**src/rtl/dm_arb_pkg.sv**
```systemverilog
// dm_arb_pkg: shared types and widths for the data-memory arbiter
package dm_arb_pkg;
    localparam int AW = 32;
    localparam int DW = 32;
    localparam int BW = 4;
    typedef enum logic [1:0] {IDLE, ISSUE, WAIT, RESP} state_t;
    typedef enum logic {OWN_CPU, OWN_DMA} owner_t;
endpackage

```
**src/rtl/dm_arb_pick.sv**
```systemverilog
// dm_arb_pick: CPU-priority grant selection with a saturating DMA deferral counter
module dm_arb_pick #(
    parameter int MAX_DEFER = 4
) (
    input  logic clk,
    input  logic reset,
    input  logic i_cpu_req,
    input  logic i_dma_valid,
    input  logic i_idle,
    output logic o_grant_cpu,
    output logic o_grant_dma
);
    localparam int CW = $clog2(MAX_DEFER + 1);
    logic [CW-1:0] r_defer_cnt;
    logic          w_dma_due;
    assign w_dma_due   = r_defer_cnt == CW'(MAX_DEFER);
    assign o_grant_dma = i_idle & i_dma_valid & (~i_cpu_req | w_dma_due);
    assign o_grant_cpu = i_idle & i_cpu_req & ~o_grant_dma;
    // a CPU grant can only coincide with a pending DMA while the counter is below MAX_DEFER
    always_ff @(posedge clk) begin
        if (reset)
            r_defer_cnt <= '0;
        else if (o_grant_dma)
            r_defer_cnt <= '0;
        else if (o_grant_cpu)
            r_defer_cnt <= i_dma_valid ? r_defer_cnt + 1'b1 : '0;
    end
endmodule

```
**src/rtl/dm_arbiter.sv**
```systemverilog
// dm_arbiter: shares one data-memory port between the CPU M stage and a DMA requester
module dm_arbiter
    import dm_arb_pkg::*;
#(
    parameter int RD_LAT    = 1,
    parameter int MAX_DEFER = 4
) (
    input  logic          clk,
    input  logic          reset,
    input  logic          cpu_req,
    input  logic          cpu_we,
    input  logic [AW-1:0] cpu_addr,
    input  logic [BW-1:0] cpu_byteen,
    input  logic [DW-1:0] cpu_wdata,
    output logic [DW-1:0] cpu_rdata,
    output logic          cpu_ack,
    output logic          cpu_stall,
    input  logic          dma_valid,
    output logic          dma_ready,
    input  logic          dma_we,
    input  logic [AW-1:0] dma_addr,
    input  logic [BW-1:0] dma_byteen,
    input  logic [DW-1:0] dma_wdata,
    output logic          dma_rvalid,
    output logic [DW-1:0] dma_rdata,
    output logic          mem_en,
    output logic          mem_we,
    output logic [AW-1:0] mem_addr,
    output logic [BW-1:0] mem_byteen,
    output logic [DW-1:0] mem_wdata,
    input  logic [DW-1:0] mem_rdata
);
    localparam int LW = 3;
    state_t        r_state, w_next;
    owner_t        r_owner;
    logic          r_we;
    logic [AW-1:0] r_addr;
    logic [BW-1:0] r_be;
    logic [DW-1:0] r_wdata, r_resp, r_cpu_hold;
    logic [LW-1:0] r_lat;
    logic          w_idle, w_grant_cpu, w_grant_dma, w_last;

    assign w_idle = (r_state == IDLE) & ~reset;
    assign w_last = (r_state == WAIT) & (r_lat == LW'(1));

    dm_arb_pick #(.MAX_DEFER(MAX_DEFER)) u_pick (
        .clk         (clk),
        .reset       (reset),
        .i_cpu_req   (cpu_req),
        .i_dma_valid (dma_valid),
        .i_idle      (w_idle),
        .o_grant_cpu (w_grant_cpu),
        .o_grant_dma (w_grant_dma)
    );

    always_ff @(posedge clk)
        r_state <= reset ? IDLE : w_next;

    always_comb begin
        w_next = r_state;
        case (r_state)
            IDLE:  w_next = (w_grant_cpu | w_grant_dma) ? ISSUE : IDLE;
            ISSUE: w_next = WAIT;
            WAIT:  w_next = w_last ? RESP : WAIT;
            RESP:  w_next = IDLE;
        endcase
    end

    always_ff @(posedge clk) begin
        if (reset) begin
            r_owner    <= OWN_CPU;
            r_we       <= 1'b0;
            r_addr     <= '0;
            r_be       <= '0;
            r_wdata    <= '0;
            r_lat      <= '0;
            r_resp     <= '0;
            r_cpu_hold <= '0;
        end else begin
            if (w_grant_cpu | w_grant_dma) begin
                r_owner <= w_grant_dma ? OWN_DMA : OWN_CPU;
                r_we    <= w_grant_dma ? dma_we : cpu_we;
                r_addr  <= w_grant_dma ? dma_addr : cpu_addr;
                r_be    <= w_grant_dma ? dma_byteen : cpu_byteen;
                r_wdata <= w_grant_dma ? dma_wdata : cpu_wdata;
            end
            if (r_state == ISSUE)
                r_lat <= LW'(RD_LAT);
            else if (r_state == WAIT)
                r_lat <= r_lat - 1'b1;
            if (w_last)
                r_resp <= mem_rdata;
            if (cpu_ack)
                r_cpu_hold <= r_resp;
        end
    end

    // cpu_rdata keeps the last CPU response so DMA traffic never disturbs it
    always_comb begin
        mem_en     = r_state == ISSUE;
        mem_we     = mem_en & r_we;
        mem_addr   = r_addr;
        mem_byteen = r_be;
        mem_wdata  = r_wdata;
        cpu_ack    = (r_state == RESP) & (r_owner == OWN_CPU);
        dma_rvalid = (r_state == RESP) & (r_owner == OWN_DMA);
        dma_ready  = w_grant_dma;
        cpu_stall  = cpu_req & ~cpu_ack;
        cpu_rdata  = cpu_ack ? r_resp : r_cpu_hold;
        dma_rdata  = (dma_rvalid & ~r_we) ? r_resp : '0;
    end
endmodule

```
**config.mk**
```make
export PLATFORM = ihp-sg13g2
export DESIGN_NAME = dm_arbiter
export DESIGN_NICKNAME = d
export VERILOG_FILES = /design/src/rtl/dm_arb_pkg.sv /design/src/rtl/dm_arb_pick.sv /design/src/rtl/dm_arbiter.sv
export SDC_FILE = /design/constraint.sdc
export NUM_CORES = 1
export LEC_CHECK = 0
export ABC_AREA = 1
export BUFFER_PORTS_ARGS = -buffer_cell sg13g2_buf_2
export CAP_MARGIN = 25
export CORE_ASPECT_RATIO = 1.75
export CORE_UTILIZATION = 53
export CTS_CLUSTER_SIZE = 6
export DETAILED_ROUTE_END_ITERATION = 10
export GPL_ROUTABILITY_DRIVEN = 0
export PLACE_DENSITY_LB_ADDON = 0.05
export RECOVER_POWER = 50
export SYNTH_ARGS = -nofsm -noshare
export SYNTH_HDL_FRONTEND = slang
export SYNTH_SLANG_ARGS = --single-unit
```
**constraint.sdc**
```tcl
create_clock -name clk -period 1.4 [get_ports clk]
set_input_delay 0.14 -clock clk [delete_from_list [all_inputs] [get_ports clk]]
set_output_delay 0.14 -clock clk [all_outputs]
set_load 0.01 [all_outputs]
```
==> flow_summary.ini, run 1 <==
[worst_setup_path]
crit_path_end_kind = primary output
required_ps = 1260
r2r_slack_ps = 110
slowest_delay_ps = 200
arrival_ps = 1190
cp_top_family = buffers and inverters
start_kind = flip-flop
crit_fanout = 8
reg2reg_depth = 9
path_buf_inv = 3
worst-path-stages = 7
cp_slowest_cell = dfrbpq_2
crit_chain = nand2_2 -> nor2_2 -> buf_8 -> buf_2 -> nand2_2 -> nand2_1 -> buf_2
path_class = flip-flop to primary output

[clock_tree]
cts_buffer_depth = 3
clock_sinks = 142
cts_tree = done
htreeDepth = 5
cts.clk_slew.worst_paths_ps = 20
insertion_delay_ps = 370
clockRootBuffer = buf_8
cts_buffers = 49

[placement]
place_hpwl_um = 30400
portBuffers = 311
dp.cells = 1542

[drt]
wl_metal3_um = 17600
wirelength_um = 38400
via_per_inst = 5.12
drt_first_pass_iters = 4
vias = 8404
antenna_left = 0
metal2Wirelength_um = 19600
highest_layer = Metal4
dr_wl_metal4_um = 1220
wl_per_cell_um = 23.4
drt-initial-drc-count = 362
drc_errors = 0

[floorplanning]
start_util_pct = 53.6
row_count = 59
io_pins = 312
die_h_um = 260
core_area_um2 = 28600
die-area_um2 = 42500
nWellTaps = 0
die_w_um = 164

[timing]
fmax_mhz = 751
fin_crit_sh_pct = 95.1
slew_viol_final = 0
tightest_slew_ps = 253
fin_crit_ps = 1330
setup_tns_ps = 0
rsz0062_at_grt = yes
finalHoldViolCount = 0
relSlewSlack_pct = 89.9
finalSetupViolCount = 0
drv_fanout = 1
fin_skew_ps = 7.79

[power_and_ir_drop]
power_density_nw_per_um2 = 552
pwr-share-comb_pct = 10.0
seqPwrFrac_pct = 48.7
power_switching_uw = 2250
p_leak_uw = 0.591
p_int_uw = 9670
switching_share_pct = 18.9
finalPower_uw = 11900
clkPwrFrac_pct = 41.2
vdd_drop_max_mv = 18.8

[status]
violations = fanout limit
status = complete, but fails checks

[min_path]
hold_class = primary input to flip-flop
min_path_cells = 5

[layout]
layout.cells.non_filler = 1641
num_antenna_cells = 0
multiInputGateArea_um2 = 6710
final_cell_mix = buf_2 (268), buf_1 (172), nand2_2 (167)
num-nets-final = 1803
final_common_cell = buf_2
syn2layout_area_growth_pct = 40.9
num-fill-cells = 1356
drive_gt1_share_pct = 35.8
ff_latch_area_um2 = 6960

[synth]
ys_seq_area_share_pct = 45.4
syn_area_um2 = 15300
synth_seq_cells = 142
netlist_instances = 1032
avgSynthCellArea_um2 = 14.8
synth_warnings = 1
synth_cell_type_count = 24

[global_route]
grt_first_pass_wirelength_um = 58000
grt_usage_pct = 11.9
grt_pass1_vias = 8820
antenna_found_initial = 0
globalRouteOverflowTotal = 0
grt_max_degree = 17

[job]
drv_cap = 0
-- through the flow --
step	hold WS, ps	utilization [%]	worst slack (ps)	instance area (um^2)
finish	39.7	75.5	68.0	21600
global route	20.2	75.5	-16.1	21600
global placement	289	67.6	183	19300
detailed placement	295	67.6	174	19300
floorplan	276	-	401	16300
CTS	16.3	75.3	13.9	21500
-- power groups by stage --
stage	logic, uW	registers, uW	clock network, uW
finish	1190	5810	4920
global route	1320	5820	5160
CTS	1210	5810	4950
detailed placement	1140	5860	0
global placement	1130	5860	0
floorplan	679	5860	0
-- synth_stat cells --
master | number | share of area [%]
nand2_1 | 181 | 8.6
dfrbpq_1 | 142 | 45
nand2_2 | 138 | 9.8
inv_1 | 113 | 4.0
a21oi_1 | 73 | 4.3
nand3_1 | 72 | 4.3
nand4_1 | 70 | 5.0
a21oi_2 | 69 | 6.5
buf_1 | 47 | 2.2
nor2_1 | 38 | 1.8
o21ai_1 | 35 | 2.1
buf_2 | 22 | 1.3
buf_8 | 10 | 1.5
buf_16 | 7 | 2.1
buf_4 | 3 | 0.28
nor2b_1 | 3 | 0.18
inv_2 | 2 | 0.095
nand2b_1 | 1 | 0.059
nand2b_2 | 1 | 0.095
nor2_2 | 1 | 0.071
nor3_1 | 1 | 0.059
nor3_2 | 1 | 0.11
tiehi | 1 | 0.047
xnor2_1 | 1 | 0.095
-- final cells by class --
cell class | count | area share (%)
clock inverter | 14 | 0.353
timing repair buffer | 494 | 21.6
tie | 142 | 4.77
clock buffer | 49 | 6.97
inverter | 115 | 2.93
sequential | 142 | 32.2
multi-input combinational | 685 | 31.1
-- cell families (layout without fill, tap and decap cells) --
group / count (synthesis) / after routing / synth area share, %
flip-flops: 142 / 142 / 45.4
AND/OR/NAND/NOR: 507 / 507 / 30.0
AO/OA/AOI/OAI: 177 / 177 / 12.9
XOR/XNOR: 1 / 1 / 0.0947
other: 1 / 142 / 0.0474
buffers and inverters: 204 / 672 / 11.5
-- sequential cells by signal (all words and copies together) (netlist names) --
signal and cells:
r_resp 32, r_state 2, u_pick.r_defer_cnt 3, r_lat 3, r_owner 1, r_we 1
r_cpu_hold 32, mem_addr 32, mem_wdata 32, mem_byteen 4
-- worst min-delay path, stage by stage --
cell and delay (ps):
buf_2 60, nand3_1 50, nand2_2 50, nand2_2 30, a21oi_2 40
-- timing repair --
| action | 4_1_cts | 5_1_grt |
|---|---|---|
| pin swaps | 2 | 3 |
| endpoints found under the hold margin | 32 | 0 |
| setup buffers | 3 | 3 |
| gates resized for setup | 15 | 40 |
| hold buffers | 32 | 0 |
| endpoints found under the setup margin | 65 | 62 |
-- per-layer routing --
layer,GRT usage [%],up-vias
Metal1,-,4518
Metal5,0,-
Metal3,19.3,187
Metal2,28.7,3699
Metal4,0.383,0
-- worst paths after layout --
kind,endpoint,startpoint
worst max register to register,r_resp[28],r_state[1]
worst max-delay path,cpu_rdata[4],r_state[0]
worst min register to register,r_cpu_hold[25],r_cpu_hold[25]
worst min-delay path,mem_wdata[7],cpu_wdata[7]
Power figures use the tool's default switching activity.
==> inputs of run 2 (changes only) <==
Settings changed: MAX_ROUTING_LAYER set to Metal4.
==> flow_summary.ini, run 2 (synthesized netlist as in run 1, its figures left out) <==
[power_and_ir_drop]
finalPower_uw = 12100
p_leak_uw = 0.561
vdd_drop_max_mv = 17.2
power_density_nw_per_um2 = 527

[clock_tree]
cts_buffers = 49
cts_tree = done
cts.clk_slew.worst_paths_ps = 30
insertion_delay_ps = 370
cts_buffer_depth = 3
htreeDepth = 5
clock_sinks = 142
clockRootBuffer = buf_8

[layout]
final_core_util_pct = 80.3
num-nets-final = 1858
final_common_cell = buf_2
drive_gt1_share_pct = 39.8
final_cell_mix = buf_2 (289), nand2_2 (188), buf_1 (144)
layout.cells.non_filler = 1696
syn2layout_area_growth_pct = 49.8
num_antenna_cells = 0

[floorplanning]
die_h_um = 260
io_pins = 312
start_util_pct = 53.6
core_area_um2 = 28600
row_count = 59
die-area_um2 = 42500
die_w_um = 164
nWellTaps = 0

[worst_setup_path]
arrival_ps = 1250
crit_chain = nand2_2 -> nor2_2 -> inv_4 -> buf_8 -> buf_8 -> nand2_1 -> nand2_1 -> buf_2
r2r-start = r_state[1]
slowest_delay_ps = 200
path_class = flip-flop to primary output
reg2reg_depth = 9
cp_slowest_cell = dfrbpq_2
reg2reg_to = r_resp[28]
cp_top_family = buffers and inverters
crit_fanout = 8
path_buf_inv = 4
start_kind = flip-flop
required_ps = 1260
crit_path_end_kind = primary output
r2r_slack_ps = 60

[timing]
fin_skew_ps = 6.52
rsz0062_at_grt = yes
slew_viol_final = 0
relSlewSlack_pct = 89.8
drv_fanout = 1
tightest_slew_ps = 256
finalHoldViolCount = 0
finalSetupViolCount = 0
fin_crit_sh_pct = 99.5
fin_crit_ps = 1390
fmax_mhz = 718
setup_slack_ps = 6.90

[global_route]
grt_usage_pct = 16.4
globalRouteOverflowTotal = 0
grt_max_degree = 17
grt_pass1_vias = 8888
antenna_found_initial = 0
grt_first_pass_wirelength_um = 58100

[drt]
drt_first_pass_iters = 4
drc_errors = 0
wl_per_cell_um = 25.4
via_per_inst = 5.31
wirelength_um = 43000
drt-initial-drc-count = 505
antenna_left = 0
vias = 9009

[placement]
pre_cts_ws_ps = 174
dp.cells = 1542
portBuffers = 311
place_hpwl_um = 30400

[min_path]
hold_class = primary input to flip-flop
min_path_cells = 5
whs_endpoint = mem_addr[6]
min_from = cpu_addr[6]

[status]
status = complete, but fails checks
violations = fanout limit

[job]
drv_cap = 0
## run 2: cell types whose count changed in the layout (fill, tap and decap cells not counted), sizes merged
cell         change
buf              +9
dlygate4sd3     +46
## run 2: worst max path at each step
stage               cells after the start             startpoint  slack, ps            end
finish                                  8             r_state[0]          7  cpu_rdata[14]
global route                            8             r_state[0]        -80  cpu_rdata[14]
CTS                                     8             r_state[1]         10  cpu_rdata[19]
detailed placement                      7                  reset        170      r_resp[1]
global placement                        7                  reset        180      r_resp[1]
floorplan                              10  u_pick.r_defer_cnt[0]        400  mem_wdata[22]
## run 2: per-stage QoR
stage	setup TNS, ps	hold slack [ps]	area [um^2]
floorplan	0	276	16300
global placement	0	289	19300
detailed placement	0	295	19300
CTS	0	16.3	21500
global route	-768	22.3	23000
finish	0	42.4	23000
## run 2: layout make-up
class                           instances  area (um^2)
Clock inverter                         14         76.2
Timing Repair Buffer                  549         5850
Inverter                              115          633
Sequential cell                       142         6960
Multi-Input combinational cell        685         6890
Clock buffer                           49         1500
Fill cell                            1149         5630
Tie cell                              142         1030
## run 2: report_power, final
part	switching (uW)	internal (uW)	total, uW
logic	715	612	1330
clock network	1540	3420	4960
registers	74.7	5740	5820
## run 2: timing repair
action                                  in CTS  in global routing
endpoints found under the hold margin       32                 32
resized for setup                           15                123
setup buffers                                3                 10
hold buffers                                32                 46
gates cloned                                 0                  0
pin swaps                                    2                  6
endpoints found under the setup margin      65                 71
## run 2: layer usage
metal   up-vias  global-route usage, %  routed length (um)
Metal3      341                   19.3               18600
Metal2     4044                   28.8               22200
Metal1     4624                      -                   -
Metal5        -                      -                   0
Metal4        0                  0.383                2280
## run 2: worst min-delay path, delay by kind of cell
| kind | cells | cell delay (ps) |
|---|---|---|
| AOI/OAI and AO/OA | 1 | 40 |
| buffers and inverters | 1 | 60 |
| and+or+nand+nor | 3 | 130 |
